**config.mk**
```make
export PLATFORM = ihp-sg13g2
export DESIGN_NAME = prefetcher
export DESIGN_NICKNAME = d
export VERILOG_FILES = /design/src/rtl/prefetcher_pkg.sv /design/src/rtl/prefetch_queue.sv /design/src/rtl/prefetcher.sv
export SDC_FILE = /design/constraint.sdc
export NUM_CORES = 1
export LEC_CHECK = 0
export BUFFER_PORTS_ARGS = -buffer_cell sg13g2_buf_2
export CORE_MARGIN = 25
export CORE_UTILIZATION = 45
export DETAILED_ROUTE_END_ITERATION = 6
export GPL_TIMING_DRIVEN = 0
export PLACE_DENSITY = 0.66
export SLEW_MARGIN = 20
export SYNTH_ARGS = -nofsm -noshare
export SYNTH_HDL_FRONTEND = slang
export SYNTH_HIERARCHICAL = 1
export SYNTH_SLANG_ARGS = --single-unit
```
**constraint.sdc**
```tcl
create_clock -name clk -period 1.7 [get_ports clk]
set_clock_uncertainty 0.1 [all_clocks]
set_input_delay 0.17 -clock clk [delete_from_list [all_inputs] [get_ports clk]]
set_output_delay 0.17 -clock clk [all_outputs]
set_load 0.01 [all_outputs]
```
**src/rtl/prefetcher_pkg.sv**
```systemverilog
// Shared constants and FSM encoding for the instruction prefetch unit.
package prefetcher_pkg;
  localparam int REG_BITS    = 8;
  localparam int WORD_BITS   = 2 * REG_BITS;
  localparam int NSHIFT      = 2;
  localparam int CHUNKS      = WORD_BITS / NSHIFT;
  localparam int QUEUE_WORDS = 2;

  typedef enum logic [2:0] {
    ST_IDLE    = 3'd0,
    ST_REQ     = 3'd1,
    ST_ADDR    = 3'd2,
    ST_WAIT_RX = 3'd3,
    ST_DATA    = 3'd4
  } pf_state_t;
endpackage

```
**src/rtl/prefetch_queue.sv**
```systemverilog
// Small circular FIFO holding prefetched instruction words.
module prefetch_queue #(
  parameter int DEPTH = 2,
  parameter int WIDTH = 16
) (
  input  logic                         clk,
  input  logic                         reset,
  input  logic                         push,
  input  logic [WIDTH-1:0]             push_data,
  input  logic                         pop,
  input  logic                         flush,
  output logic [WIDTH-1:0]             head,
  output logic [$clog2(DEPTH+1)-1:0]   count
);
  localparam int PW = (DEPTH > 1) ? $clog2(DEPTH) : 1;
  localparam int CW = $clog2(DEPTH + 1);

  logic [WIDTH-1:0] mem [DEPTH];
  logic [PW-1:0]    rd_ptr;
  logic [PW-1:0]    wr_ptr;

  function automatic logic [PW-1:0] ptr_next(input logic [PW-1:0] p);
    return (p == PW'(DEPTH - 1)) ? '0 : p + 1'b1;
  endfunction

  always_ff @(posedge clk) begin
    if (push) mem[wr_ptr] <= push_data;
  end

  always_ff @(posedge clk) begin
    if (reset || flush) begin
      rd_ptr <= '0;
      wr_ptr <= '0;
      count  <= '0;
    end else begin
      if (push) wr_ptr <= ptr_next(wr_ptr);
      if (pop)  rd_ptr <= ptr_next(rd_ptr);
      count <= count + CW'(push) - CW'(pop);
    end
  end

  assign head = mem[rd_ptr];
endmodule

```
**src/rtl/prefetcher.sv**
```systemverilog
// Instruction prefetcher: owns the PC, fetches 16-bit words over the serial
// TX/RX links and hands them to the decoder or the imm16 register.
module prefetcher
  import prefetcher_pkg::*;
(
  input  logic              clk,
  input  logic              reset,
  input  logic              block_prefetch,
  input  logic              write_pc_now,
  input  logic              ext_pc_next,
  input  logic [2:0]        comp_counter,
  input  logic [NSHIFT-1:0] pc_data_out,
  output logic [NSHIFT-1:0] pc_data_in,
  output logic              prefetch_idle,
  output logic              any_prefetched,
  input  logic              load_imm16,
  output logic              imm16_loaded,
  output logic [NSHIFT-1:0] imm_data_in,
  input  logic              next_imm_data,
  output logic [15:0]       imm_full,
  output logic [15:0]       inst_word,
  output logic              inst_word_valid,
  input  logic              inst_word_consume,
  output logic              pf_tx_req,
  input  logic              pf_tx_grant,
  input  logic              pf_tx_data_next,
  output logic [NSHIFT-1:0] pf_tx_data,
  input  logic              pf_rx_data_valid,
  input  logic              pf_rx_done,
  input  logic [NSHIFT-1:0] rx_pins,
  output logic [2:0]        dbg_state
);
  localparam int CW = $clog2(QUEUE_WORDS + 1);

  pf_state_t            state;
  logic [WORD_BITS-1:0] addr_sr;
  logic [2:0]           chunk_cnt;
  logic [WORD_BITS-1:0] rx_word;
  logic [WORD_BITS-1:0] pc;
  logic [WORD_BITS-1:0] imm;
  logic [CW-1:0]        q_count;
  logic [WORD_BITS-1:0] q_head;

  logic                 flush;
  logic                 imm_take;
  logic                 q_pop;
  logic                 q_push;
  logic                 start_fetch;
  logic [WORD_BITS-1:0] rx_shifted;

  // A jump completes on the last chunk of a PC write; the queue is then stale.
  assign flush       = ext_pc_next && write_pc_now && (comp_counter == 3'd7);
  assign imm_take    = load_imm16 && (q_count != '0) && !imm16_loaded;
  assign q_pop       = imm_take || inst_word_consume;
  assign rx_shifted  = {rx_pins, rx_word[WORD_BITS-1:NSHIFT]};
  assign q_push      = ((state == ST_WAIT_RX) || (state == ST_DATA)) &&
                       pf_rx_data_valid && pf_rx_done;
  // The imm16 pulse cycle holds back a slot so the scheduler sees a stable queue.
  assign start_fetch = !block_prefetch &&
                       ((int'(q_count) + int'(imm16_loaded)) < QUEUE_WORDS);

  prefetch_queue #(.DEPTH(QUEUE_WORDS), .WIDTH(WORD_BITS)) u_queue (
    .clk       (clk),
    .reset     (reset),
    .push      (q_push),
    .push_data (rx_shifted),
    .pop       (q_pop),
    .flush     (flush),
    .head      (q_head),
    .count     (q_count)
  );

  always_ff @(posedge clk) begin
    if (reset) begin
      state     <= ST_IDLE;
      addr_sr   <= '0;
      chunk_cnt <= '0;
      rx_word   <= '0;
    end else begin
      case (state)
        ST_IDLE: begin
          if (start_fetch) begin
            state     <= ST_REQ;
            addr_sr   <= pc + WORD_BITS'({q_count, 1'b0});
            chunk_cnt <= '0;
          end
        end
        ST_REQ: begin
          if (pf_tx_grant) state <= ST_ADDR;
        end
        ST_ADDR: begin
          if (pf_tx_data_next) begin
            addr_sr   <= addr_sr >> NSHIFT;
            chunk_cnt <= chunk_cnt + 3'd1;
            if (chunk_cnt == 3'd7) state <= ST_WAIT_RX;
          end
        end
        ST_WAIT_RX, ST_DATA: begin
          if (pf_rx_data_valid) begin
            rx_word <= rx_shifted;
            state   <= pf_rx_done ? ST_IDLE : ST_DATA;
          end
        end
        default: state <= ST_IDLE;
      endcase
    end
  end

  always_ff @(posedge clk) begin
    if (reset) begin
      pc           <= '0;
      imm          <= '0;
      imm16_loaded <= 1'b0;
    end else begin
      imm16_loaded <= imm_take;
      if (ext_pc_next)
        pc <= {(write_pc_now ? pc_data_out : pc[NSHIFT-1:0]), pc[WORD_BITS-1:NSHIFT]};
      else if (q_pop)
        pc <= pc + 16'd2;
      if (flush)
        imm <= '0;
      else if (imm_take)
        imm <= q_head;
      else if (next_imm_data)
        imm <= {imm[NSHIFT-1:0], imm[WORD_BITS-1:NSHIFT]};
    end
  end

  assign pc_data_in      = pc[NSHIFT-1:0];
  assign prefetch_idle   = (state == ST_IDLE);
  assign any_prefetched  = (q_count != '0);
  assign imm_data_in     = imm[NSHIFT-1:0];
  assign imm_full        = imm;
  assign inst_word       = q_head;
  assign inst_word_valid = any_prefetched && !load_imm16;
  assign pf_tx_req       = (state == ST_REQ);
  assign pf_tx_data      = (state == ST_ADDR) ? addr_sr[NSHIFT-1:0] : '0;
  assign dbg_state       = state;
endmodule
```
Word level (Yosys, flattened, before mapping)

Memory sizes are Yosys's and may differ from the RTL's. A register that Yosys moved wholly into a read port is not among the register bits.
Index checks and enable logic that the tools add are counted.

Reductions and logical operators: 24
Equal/unequal tests: 11
Magnitude comparators: 1
Mux-type cells: 25
$add $sub $neg: 8

Operator list:

| operator                | number |
|---|---|
| $mux W16                | 6 |
| $pmux W16 S2            | 1 |
| $mux W3                 | 8 |
| $add A16 B2 Y16 const B | 1 |
| $add A16 B3 Y16         | 1 |
| $pmux W3 S4             | 1 |
| $eq A3 B3 Y1 const B    | 3 |
| $logic_and A1 B1 Y1     | 8 |
| $reduce_bool A2 Y1      | 4 |
| $eq A3 B2 Y1 const B    | 2 |
| $mux W1                 | 6 |
| $ne A2 B2 Y1 const B    | 3 |
| $pmux W3 S2             | 1 |
| $reduce_and A5 Y1       | 1 |
| $mux W2                 | 2 |
| $ne A2 B1 Y1 const B    | 2 |
| $reduce_or A2 Y1        | 2 |
| $add A2 B1 Y3           | 1 |
| $add A3 B1 Y3 const B   | 1 |
| $eq A3 B1 Y1 const B    | 1 |
| $logic_not A1 Y1        | 3 |
| $logic_not A3 Y1        | 1 |
| $logic_or A1 B1 Y1      | 3 |
| $lt A3 B2 Y1 const B    | 1 |
| 5 further kinds         | 6 |

Bits of input ports: 19
Bits in writable memories: 32
Flip-flop bits (word level): 75
Output and inout bits: 46
Memories kept: 1

Memories:

| memory      | depth | bits a word | read ports | clocked after Yosys merged registers in | wr ports | line                 | text |
|---|---|---|---|---|---|---|---|
| u_queue.mem | 2     | 16          | 1          | 1                                       | 1        | prefetch_queue.sv:18 | `logic [WIDTH-1:0] mem [DEPTH];` |

Depth between registers and ports, before layout

Gate-level depths: netlist of the first run.

Depth in word-level cells: 6
Mapped depth: 11

Cells and area by module

Netlist of the first run, hierarchy kept.

Modules (own cells, without submodules):

| module         | times used | cells an instance | area an instance (µm²) | seq. area each (µm²) |
|---|---|---|---|---|
| prefetcher     | 1          | 500               | 7707.3                 | 3380.2 |
| prefetch_queue | 1          | 108               | 2955.6                 | 1812.6 |

Least setup slack after synthesis of the first run

Ideal clock, no wire load.

Path kind: register to register
From: register state[0], in the netlist dbg_state[0]
To: memory u_queue.mem[0][11]
Setup time: 0.122 ns
Required time: 1.478 ns
Cell stages (with the launch flop): 12
Data arrival time: 1.444 ns
Slack: 0.034 ns
Path through: dfrbpq_1 -> buf_8 -> nor2b_1 -> and2_1 -> o21ai_1 -> buf_4 -> buf_8 -> nor2_1 -> inv_4 -> nor2_2 -> buf_8 -> mux2_1

Cells in the longest elaborated chain, start to end: 6
Elaborated cells on any way between the ends: 7

RTL lines:

| item                                         | line                 | text |
|---|---|---|
| start: declaration                           | prefetcher.sv:35     | `pf_state_t state;` |
| start signal: assignment                     | prefetcher.sv:101    | `state <= pf_rx_done ? ST_IDLE : ST_DATA;` |
| $eq A3 B2 Y1 or $eq A3 B3 Y1 (tied branches) | prefetcher.sv:56     | `assign q_push = ((state == ST_WAIT_RX) \|\| (state == ST_DATA)) &&` |
| $logic_or A1 B1 Y1 *                         | prefetcher.sv:56     |  |
| $logic_and A1 B1 Y1 *                        | prefetcher.sv:56     |  |
| $logic_and A1 B1 Y1 *                        | prefetcher.sv:57     | `pf_rx_data_valid && pf_rx_done;` |
| net q_push                                   | prefetcher.sv:47     | `logic q_push;` |
| $mux W1 *                                    | prefetch_queue.sv:27 | `if (push) mem[wr_ptr] <= push_data;` |
| $mux W1 (not written as such) *              | prefetch_queue.sv:27 |  |
| end: declaration                             | prefetch_queue.sv:18 |  |

The timed path passes the listed nets; every way through them passes the cells marked *.

Worst setup path in the final report of the first run

From: register state[1], in the netlist dbg_state[1]
To: memory u_queue.mem[0][4]

Same word-level chain as after synthesis.

==> qor.yml, run 1 <==
clocking:
  cts_tree: "built"
  clk_pin_slew_worst_paths_ns: 0.03
  cts_root_buf: "buf_8"
  htree_levels: 4
  cts_num_sinks: 106
  cts_buffers: 17
  clk_latency_ns: 0.31
  cts_buffer_depth: 2
setup_path:
  path_common_cell: "buf_8"
  r2r_slack_ns: 0.1
  worst_path_largest_cell_delay_ns: 0.20
  reg2reg_from: "dbg_state[1]"
  worstPathMaxFanout: 8
  cp_cell_sequence: "buf_8 > buf_8 > and2_1 > o21ai_1 > buf_4 > buf_8 > buf_16 > nor2_2 > inv_4 > nor2_2 > buf_8 > buf_16 > mux2_1"
  cp-start-kind: "register"
  path_depth: 13
  r2r-end: "u_queue/mem[0][4]"
  worstPathArrival_ns: 1.67
  crit_family: "buffers and inverters"
  worstPathBufferInverterCount: 8
  reg2regPathDepth: 13
  critPathRequiredTime_ns: 1.77
  crit_type: "register to register"
  worstSetupEndpointType: "register"
  crit_path_top_delay_cell: "dfrbpq_2"
detailed_routing:
  via_count: 4789
  final_antenna_net_count: 0
  wl_metal2_um: 11300
  first_pass_iters: 4
  drc: 0
  wl_per_cell_um: 26.1
  metal4_wirelength_um: 197
  wl_metal3_um: 10600
  drt_iter0_markers: 204
  via_per_inst: 5.65
  drt-total-wl_um: 22100
global_route:
  antenna_found_initial: 0
  grt_usage_pct: 7.13
  grt.overflow.total: 0
  grt_pass1_wl_um: 34000
  grt_max_degree: 17
  grt_pass1_vias: 4971
sta:
  worst_slack_ns: 0.0955
  grt_setup_unrepaired: "yes"
  worstMarginPinSlew_ns: 0.274
  finalHoldViolCount: 0
  whs_ns: 0.0173
  drv_slew: 0
  drv_fanout: 1
  period_needed_ns: 1.60
  setup-violations-final: 0
  fin_setup_tns_ns: 0
  period_share_pct: 94.4
  fmax_mhz: 623
  slew_headroom_pct: 89.1
layout:
  fin_area_um2: 13400
  areaGrowthSynthToFinish_pct: 25.7
  num-nets-final: 863
  drive_gt1_share_pct: 17.1
  fin_util_pct: 57.9
  num_antenna_cells: 0
die:
  die_h_um: 204
  die_x_um: 204
  core_area_um2: 23200
  start_util_pct: 46.1
  io_pins: 65
  num_rows: 40
  tap_cells: 0
  fp.dieArea_um2: 41600
pwr:
  vdd_drop_max_mv: 3.87
  power_density_nw_per_um2: 469
  leakage_nw: 693
hold_path:
  hp-start: "pf_rx_done"
  hold_depth: 3
  hold_end: "dbg_state[2]"
  hp-class: "input port to register"
placement:
  gp_congestion: 0.528
  port_buffers: 62
  dp_hpwl_um: 17200
  dp_slack_ns: -0.788
  dpl-instance-area_um2: 12200
synth:
  avgSynthCellArea_um2: 17.5
  seq_area_frac_synth_pct: 48.7
  netlist_instances: 608
  netlist_area_um2: 10700
  ys_ff_latch: 106
  yosys.cell_types.count: 37
  ys_warn_count: 4
outcome:
  violations: "max-fanout violations"
  outcome: "finished with violations"
run:
  drv_cap: 0
[cell usage in the layout (no fill, tap or decap), types with 6 or more instances in the layout]
| master | Yosys | layout |
|---|---|---|
| tiehi | 2 | 106 |
| buf_2 | 12 | 78 |
| xor2_1 | 6 | 6 |
| or2_1 | 7 | 7 |
| buf_16 | 1 | 20 |
| nand2_1 | 33 | 33 |
| nor3_1 | 21 | 20 |
| dfrbpq_1 | 106 | 102 |
| mux2_2 | 6 | 6 |
| buf_4 | 7 | 6 |
| a21oi_1 | 59 | 59 |
| dlygate4sd3_1 | 0 | 6 |
| a21o_1 | 10 | 10 |
| o21ai_1 | 27 | 27 |
| a221oi_1 | 8 | 8 |
| mux2_1 | 66 | 66 |
| a22oi_1 | 9 | 9 |
| nor2b_1 | 25 | 24 |
| nand3_1 | 16 | 16 |
| buf_8 | 8 | 13 |
| nor2_2 | 6 | 7 |
| and2_1 | 28 | 28 |
| inv_1 | 17 | 22 |
| nor4_1 | 9 | 8 |
| xnor2_1 | 16 | 16 |
| buf_1 | 25 | 60 |
| nor2_1 | 50 | 49 |
[tightest hold or removal path, cell delays in order]
cell and delay [ns]:
buf_2 0.08, and2_1 0.10, nor3_1 0.03
[cell usage after synthesis]
master | instances | area share [%]
nor2_2 | 6 | 0.61
a221oi_1 | 8 | 1.1
buf_16 | 1 | 0.43
nor2_1 | 50 | 3.4
or2_1 | 7 | 0.60
nand2_1 | 33 | 2.2
nor3_1 | 21 | 1.8
nor2b_1 | 25 | 2.1
a21oi_2 | 1 | 0.14
tiehi | 2 | 0.14
nor3_2 | 2 | 0.31
and4_1 | 2 | 0.27
nor4_1 | 9 | 0.92
a22oi_1 | 9 | 0.92
nand2_2 | 2 | 0.20
o21ai_1 | 27 | 2.3
inv_4 | 1 | 0.10
mux2_2 | 6 | 1.1
and3_1 | 4 | 0.48
a21o_1 | 10 | 1.2
buf_4 | 7 | 0.95
buf_2 | 12 | 1.0
inv_1 | 17 | 0.87
and2_1 | 28 | 2.4
nand4_1 | 5 | 0.51
or3_1 | 2 | 0.24
buf_8 | 8 | 1.8
mux2_1 | 66 | 11
xnor2_1 | 16 | 2.2
a21oi_1 | 59 | 5.0
nand2b_1 | 4 | 0.34
xor2_1 | 6 | 0.82
nand3b_1 | 4 | 0.48
nand3_1 | 16 | 1.4
inv_2 | 1 | 0.068
buf_1 | 25 | 1.7
dfrbpq_1 | 106 | 49
[cells by family (layout without fill, tap and decap cells)]
logic type	Yosys count	count (layout)	synth area share (%)
DFF	106	106	48.7
muxes	72	72	12.4
AOI/OAI and AO/OA	114	114	10.6
other	2	106	0.136
buffers and inverters	72	208	6.91
xor gates and xnor gates	22	22	2.99
and+or+nand+nor	220	220	18.3
[registers in the layout, summed over array words and instances (netlist names), named ones only]
name / count
imm16_loaded: 1
u_queue/mem: 32
pc: 16
u_queue/rd_ptr: 1
rx_word: 14
chunk_cnt: 3
u_queue/count: 2
u_queue/wr_ptr: 1
addr_sr: 16
imm_full: 16
dbg_state: 3
[how the worst max path moves through the flow]
stage / slack, ns / from / endpoint
after floorplan: 0.03 / dbg_state[0] / u_queue/mem[0][11]
after global placement: -0.17 / dbg_state[0] / u_queue/mem[0][12]
after detailed placement: -0.79 / dbg_state[1] / u_queue/mem[0][14]
after CTS: 0.001 / dbg_state[1] / u_queue/mem[1][8]
after global routing: -0.01 / dbg_state[0] / u_queue/mem[0][6]
final: 0.1 / dbg_state[1] / u_queue/mem[0][4]
[layout make-up]
| cell class | instances | area (um2) |
|---|---|---|
| plain buffers | 53 | 659 |
| clock buffers | 17 | 749 |
| clock inverters | 6 | 32.7 |
| fillers | 1234 | 9750 |
| inverters | 19 | 112 |
| multi-input cells | 428 | 4740 |
| flip-flops and latches | 106 | 5200 |
| tie cells | 106 | 769 |
| repair buffers | 113 | 1130 |
[report_power, final]
part | switching (mW) | internal (mW)
Combinational | 0.348 | 0.257
Clock | 0.727 | 1.42
Sequential | 0.0444 | 3.49
[routing by layer]
layer / global-route usage (%) / vias to the layer above / share of wire (%)
Metal5: 0 / - / 0.14
Metal4: 0 / 2 / 0.89
Metal2: 16.6 / 2176 / 51
Metal3: 12.4 / 61 / 48
Metal1: - / 2550 / -
[through the flow]
stage | power, mW | std cells
2_1_floorplan | 3.94 | 712
3_3_place_gp | 4.09 | 774
3_5_place_dp | 4.13 | 805
4_1_cts | 6.30 | 841
5_1_grt | 6.48 | 848
6_report | 6.28 | 848
[timing repair]
item | 4_1_cts | 5_1_grt
hold buffers | 6 | 0
setup buffers | 7 | 7
gates resized for setup | 19 | 15
pin swaps | 3 | 6
hold endpoints to repair | 11 | 0
setup endpoints to repair | 35 | 52
Note: power is estimated with default switching activity, not from simulation.
==> run 2, diff against run 1 <==
--- a/config.mk
+++ b/config.mk
@@ -11,6 +11,7 @@
 export DETAILED_ROUTE_END_ITERATION = 6
 export GPL_TIMING_DRIVEN = 0
 export PLACE_DENSITY = 0.66
+export REMOVE_ABC_BUFFERS = 1
 export SLEW_MARGIN = 20
 export SYNTH_ARGS = -nofsm -noshare
 export SYNTH_HDL_FRONTEND = slang
==> run 2 against run 1 <==
  * The run still ends with max-fanout violations unresolved
  * Largest cell class unchanged
  * First-iteration DRC count rose by 16%
  * Critical endpoint is now u_queue/mem[0][10]
  * Power fell by 1.0%
  * Sequential power barely moved
  * Clock power barely moved
  * Via count fell by 4.6%
==> qor.yml, run 2 (synthesized netlist as in run 1, its figures left out) <==
detailed_routing:
  final_antenna_net_count: 0
  via_count: 4570
  wl_metal2_um: 11400
  top_layer: "Metal4"
  drc: 0
  metal4_wirelength_um: 282
  drt-total-wl_um: 20000
  first_pass_iters: 4
  wl_metal3_um: 8300
  wl_per_cell_um: 24.6
  drt_iter0_markers: 236
  via_per_inst: 5.63
die:
  tap_cells: 0
  io_pins: 65
  start_util_pct: 46.1
  num_rows: 40
  die_x_um: 204
  die_h_um: 204
  core_area_um2: 23200
  fp.dieArea_um2: 41600
sta:
  drv_slew: 0
  slew_headroom_pct: 88.7
  period_share_pct: 94.7
  grt_setup_unrepaired: "no"
  finalHoldViolCount: 0
  period_needed_ns: 1.61
  drv_fanout: 1
  worstMarginPinSlew_ns: 0.284
  fmax_mhz: 621
  setup-violations-final: 0
  whs_ns: 0.0428
layout:
  areaGrowthSynthToFinish_pct: 20.0
  num_antenna_cells: 0
  largest_register_ffs: 32
  drive_gt1_share_pct: 14.5
  mostFrequentLayoutCells: "tiehi (106), dfrbpq_1 (104), buf_2 (70)"
  num-nets-final: 827
  top_register: "u_queue/mem"
  fillerInstances: 1259
  final_common_cell: "tiehi"
clocking:
  cts_num_sinks: 106
  cts_buffer_depth: 2
  cts_root_buf: "buf_8"
  clk_latency_ns: 0.30
  htree_levels: 4
  clk_pin_slew_worst_paths_ns: 0.03
  cts_tree: "built"
  cts_buffers: 17
setup_path:
  worst_path_largest_cell_delay_ns: 0.19
  crit_family: "buffers and inverters"
  cp-start-kind: "register"
  r2r-end: "u_queue/mem[0][10]"
  path_depth: 11
  worstPathBufferInverterCount: 5
  worstSetupEndpointType: "register"
  r2r_slack_ns: 0.09
  setup.worst_path.start: "dbg_state[0]"
  reg2regPathDepth: 11
  worstPathMaxFanout: 8
  crit_end: "u_queue/mem[0][10]"
  crit_type: "register to register"
  reg2reg_from: "dbg_state[0]"
  cp_cell_sequence: "buf_4 > nor2b_2 > and2_1 > o21ai_1 > buf_4 > nor2_2 > inv_4 > nor2_2 > buf_8 > buf_2 > mux2_2"
  crit_path_top_delay_cell: "dfrbpq_1"
  worstPathArrival_ns: 1.69
  critPathRequiredTime_ns: 1.78
pwr:
  power_density_nw_per_um2: 486
  leakage_nw: 721
  power_mw: 6.22
  vdd_drop_max_mv: 8.40
outcome:
  violations: "max-fanout violations"
  outcome: "finished with violations"
global_route:
  grt_usage_pct: 6.54
  grt_pass1_vias: 4903
  grt_max_degree: 17
  antenna_found_initial: 0
  grt_pass1_wl_um: 31900
  grt.overflow.total: 0
placement:
  port_buffers: 64
  gp_congestion: 0.505
  dp_hpwl_um: 15500
hold_path:
  hp-class: "input port to register"
  hp-start: "next_imm_data"
run:
  drv_cap: 0
==> run 2: area by class of cell <==
type	instances	area [um2]	share of cell area (%)
inverters	19	111	0.865
tie cells	106	769	6.01
multi-input cells	428	4730	37.0
flip-flops and latches	106	5200	40.6
clock buffers	17	749	5.86
repair buffers	130	1200	9.40
clock inverters	6	32.7	0.255
==> run 2: worst min path at each step <==
stage | endpoint | slack, ns | cells past startpoint
after floorplan | addr_sr[1] | 0.12 | 1
after global placement | addr_sr[15] | 0.18 | 2
after detailed placement | addr_sr[15] | 0.18 | 2
after CTS | imm_full[4] | 0.02 | 6
after global routing | dbg_state[1] | 0.03 | 3
final | imm_full[4] | 0.04 | 6
==> run 2: routing by layer <==
metal | vias up | GRT usage (%)
Metal1 | 2475 | -
Metal2 | 2026 | 17.0
Metal3 | 69 | 9.89
Metal4 | 0 | 0
Metal5 | - | 0
==> run 2: report_power, final <==
part	switching [mW]	internal, mW
Sequential	0.0569	3.49
Combinational	0.314	0.216
Clock	0.725	1.42
==> run 2: repair_timing <==
action	4_1_cts	5_1_grt
hold buffers	7	0
setup buffers	2	5
endpoints found under the hold margin	8	0
setup endpoints to repair	55	43
pin swaps	1	2
resized for setup	17	9
==> run 2: through the flow <==
| stage | util [%] | setup slack [ns] | std cells | setup TNS, ns | instance area, um2 |
|---|---|---|---|---|---|
| floorplan | - | -0.350 | 659 | -11.35 | 10800 |
| global placement | 49.1 | -0.975 | 723 | -47.94 | 11400 |
| detailed placement | 50.8 | -0.697 | 776 | -16.69 | 11800 |
| CTS | 55.0 | 0.00918 | 807 | 0 | 12700 |
| global route | 55.3 | 0.00390 | 812 | 0 | 12800 |
| finish | 55.3 | 0.0899 | 812 | 0 | 12800 |
==> run 2: worst reg2reg max path: stages (launching register included) <==
cell and delay [ns]:
dfrbpq_1 0.19, buf_4 0.12, nor2b_2 0.12, and2_1 0.12
o21ai_1 0.08, buf_4 0.12, nor2_2 0.12, inv_4 0.06
nor2_2 0.09, buf_8 0.10, buf_2 0.09, mux2_2 0.18
==> run 3, diff against run 2 <==
--- a/config.mk
+++ b/config.mk
@@ -5,13 +5,13 @@
 export SDC_FILE = /design/constraint.sdc
 export NUM_CORES = 1
 export LEC_CHECK = 0
+export ABC_AREA = 1
 export BUFFER_PORTS_ARGS = -buffer_cell sg13g2_buf_2
 export CORE_MARGIN = 25
-export CORE_UTILIZATION = 45
+export CORE_UTILIZATION = 53
 export DETAILED_ROUTE_END_ITERATION = 6
 export GPL_TIMING_DRIVEN = 0
-export PLACE_DENSITY = 0.66
-export REMOVE_ABC_BUFFERS = 1
+export PLACE_DENSITY = 0.77
 export SLEW_MARGIN = 20
 export SYNTH_ARGS = -nofsm -noshare
 export SYNTH_HDL_FRONTEND = slang
==> run 3 against run 2 <==
  * The flow still finishes with violations (max-fanout violations)
  * Utilization rose by 14 points
  * Sequential power rose by 12%
  * Sequential share of layout area fell by 0.42 points
  * Via count rose by 11%
  * First-iteration DRC count rose by 69%
  * Design area rose by 1.1%
  * Sequential cell count did not move
  * Critical path type unchanged
  * Critical endpoint is now u_queue/mem[1][15]
  * Largest power group unchanged
==> qor.yml, run 3 <==
outcome:
  outcome: "finished with violations"
  violations: "max-fanout violations"
detailed_routing:
  via_count: 5080
  drt-total-wl_um: 21600
  via_per_inst: 5.66
  first_pass_iters: 5
  drc: 0
  drt_iter0_markers: 400
  wl_per_cell_um: 24.1
  final_antenna_net_count: 0
synth:
  ys_ff_latch: 106
  netlist_area_um2: 10200
  ys.flop_type: "dfrbpq_1"
  synth_commonest_cells: "dfrbpq_1 (106), o21ai_1 (98), nand2_1 (88)"
  yosys.cell_types.count: 36
  yosysMostFrequentCell: "dfrbpq_1"
  ys_warn_count: 4
  ys_top_cells_by_area: "dfrbpq_1 (51%), o21ai_1 (8.7%), nand2_1 (6.2%)"
  synth_top_cell_area_share_pct: 50.7
  netlist_instances: 639
  avgSynthCellArea_um2: 16.0
  synth_area_leader_cell: "dfrbpq_1"
  seq_area_frac_synth_pct: 50.7
die:
  core_area_um2: 18800
  die_x_um: 189
  io_pins: 65
  fp.dieArea_um2: 35700
  num_rows: 36
  tap_cells: 0
  die_h_um: 189
  start_util_pct: 54.5
hold_path:
  hp-class: "input port to register"
  hold_depth: 3
  hp-start: "ext_pc_next"
  hold_end: "pc[2]"
placement:
  placed_cells: 835
  gp_congestion: 0.559
  dp_hpwl_um: 16500
  dpl-instance-area_um2: 11800
  port_buffers: 62
clocking:
  clk_latency_ns: 0.34
  cts_buffers: 17
  cts_root_buf: "buf_4"
  htree_levels: 4
  cts_buffer_depth: 2
  cts_num_sinks: 106
  cts_tree: "built"
  clk_pin_slew_worst_paths_ns: 0.04
sta:
  drv_fanout: 1
  setup-violations-final: 0
  slew_headroom_pct: 85.2
  period_needed_ns: 1.67
  whs_ns: 0.0397
  period_share_pct: 98.5
  drv_slew: 0
  worstMarginPinSlew_ns: 0.372
  fin_setup_tns_ns: 0
  fmax_mhz: 597
  grt_setup_unrepaired: "yes"
  finalHoldViolCount: 0
global_route:
  grt_max_degree: 17
  grt_usage_pct: 7.85
  grt.overflow.total: 0
  grt_pass1_wl_um: 33000
  antenna_found_initial: 0
  grt_pass1_vias: 5139
layout:
  num-nets-final: 912
  areaGrowthSynthToFinish_pct: 26.3
  fillerInstances: 898
  final_common_cell: "tiehi"
  fin_area_um2: 12900
  mostFrequentLayoutCells: "tiehi (106), dfrbpq_1 (101), o21ai_1 (98)"
  layoutNonFillerInstCount: 897
  top_register: "u_queue/mem"
  fin_util_pct: 68.8
  multiInputGateArea_um2: 4070
  regArea_um2: 5200
  drive_gt1_share_pct: 18.4
  largest_register_ffs: 32
  num_antenna_cells: 0
pwr:
  leakage_nw: 449
  power_density_nw_per_um2: 515
  vdd_drop_max_mv: 14.3
setup_path:
  worstSetupEndpointType: "register"
  worstPathMaxFanout: 5
  r2r_slack_ns: 0.03
  crit_path_top_delay_cell: "dfrbpq_2"
  crit_type: "register to register"
  worst_path_largest_cell_delay_ns: 0.21
  cp_cell_sequence: "nand2b_1 > o21ai_1 > nand2_1 > buf_8 > buf_16 > buf_16 > buf_16 > nor2_2 > nand2_2 > buf_1 > buf_1 > buf_1 > nand2_2 > o21ai_1"
  worstPathArrival_ns: 1.79
  worstPathBufferInverterCount: 7
  r2r-end: "u_queue/mem[1][15]"
  cp-start-kind: "register"
  reg2reg_from: "dbg_state[2]"
  critPathRequiredTime_ns: 1.82
  crit_family: "buffers and inverters"
  reg2regPathDepth: 14
run:
  drv_cap: 0
-- run 3: cell count changes in the layout (fill, tap and decap cells not counted), moves of 11 or more --
cell / before / now
and2_1: 28 / 0
a21oi_1: 59 / 70
inv_1: 23 / 63
o21ai_1: 27 / 98
buf_1: 46 / 64
mux2_1: 66 / 17
nand2_1: 33 / 85
nor2b_1: 24 / 6
buf_8: 3 / 31
nor2_1: 49 / 30
nor3_1: 20 / 9
-- run 3: power breakdown --
group | internal [mW] | switching (mW) | total [mW]
Sequential | 3.82 | 0.138 | 3.96
Clock | 0.721 | 0.604 | 1.33
Combinational | 0.600 | 0.780 | 1.38
Total | 5.14 | 1.52 | 6.67
-- run 3: kinds of logic (layout without fill, tap and decap cells) --
kind of cell,after synthesis,count (layout),synth area share [%]
AOI/OAI and AO/OA,202,202,18.9
and+or+nand+nor,188,188,15.4
buffers and inverters,109,263,9.76
DFF,106,106,50.7
muxes,17,17,3.01
xor gates and xnor gates,15,15,2.13
other,2,106,0.142
-- run 3: worst max-delay path by stage --
stage            startpoint            endpoint  slack, ns  cells past startpoint
3_3_place_gp   dbg_state[1]   u_queue/mem[1][7]      -0.10                     11
5_1_grt        dbg_state[2]  u_queue/mem[1][15]      -0.08                     14
2_1_floorplan  dbg_state[1]  u_queue/mem[0][10]       0.21                     12
3_5_place_dp   dbg_state[1]   u_queue/mem[0][0]      -0.52                     14
4_1_cts        dbg_state[2]   u_queue/mem[1][3]      0.007                     13
6_report       dbg_state[2]  u_queue/mem[1][15]       0.03                     14
-- run 3: tightest hold or removal path, stage by stage --
cell	delay [ns]
buf_1	0.13
a21oi_1	0.07
a221oi_1	0.07
-- run 3: cell type report --
cell class | instances | share of cell area [%]
flip-flops and latches | 106 | 40.2
tie cells | 106 | 5.94
inverters | 65 | 3.01
plain buffers | 44 | 5.40
multi-input cells | 422 | 31.4
clock inverters | 6 | 0.252
repair buffers | 131 | 10.7
clock buffers | 17 | 3.03
-- run 3: what timing repair did --
item,4_1_cts,5_1_grt
endpoints found under the setup margin,62,64
resized for setup,27,43
hold buffers,4,0
endpoints found under the hold margin,12,0
pin swaps,6,17
setup buffers,20,20
-- run 3: per-layer routing --
metal,wire length (um),vias to the layer above,track usage (%)
Metal5,20,-,0
Metal2,10900,2279,18.6
Metal1,-,2623,-
Metal3,9880,176,13.2
Metal4,847,2,0.136
-- run 3: per-stage QoR --
step	power, mW	setup slack, ns
global route	6.93	-0.0759
finish	6.67	0.0257
detailed placement	5.21	-0.521
floorplan	4.78	0.205
global placement	5.12	-0.101
CTS	6.59	0.00709
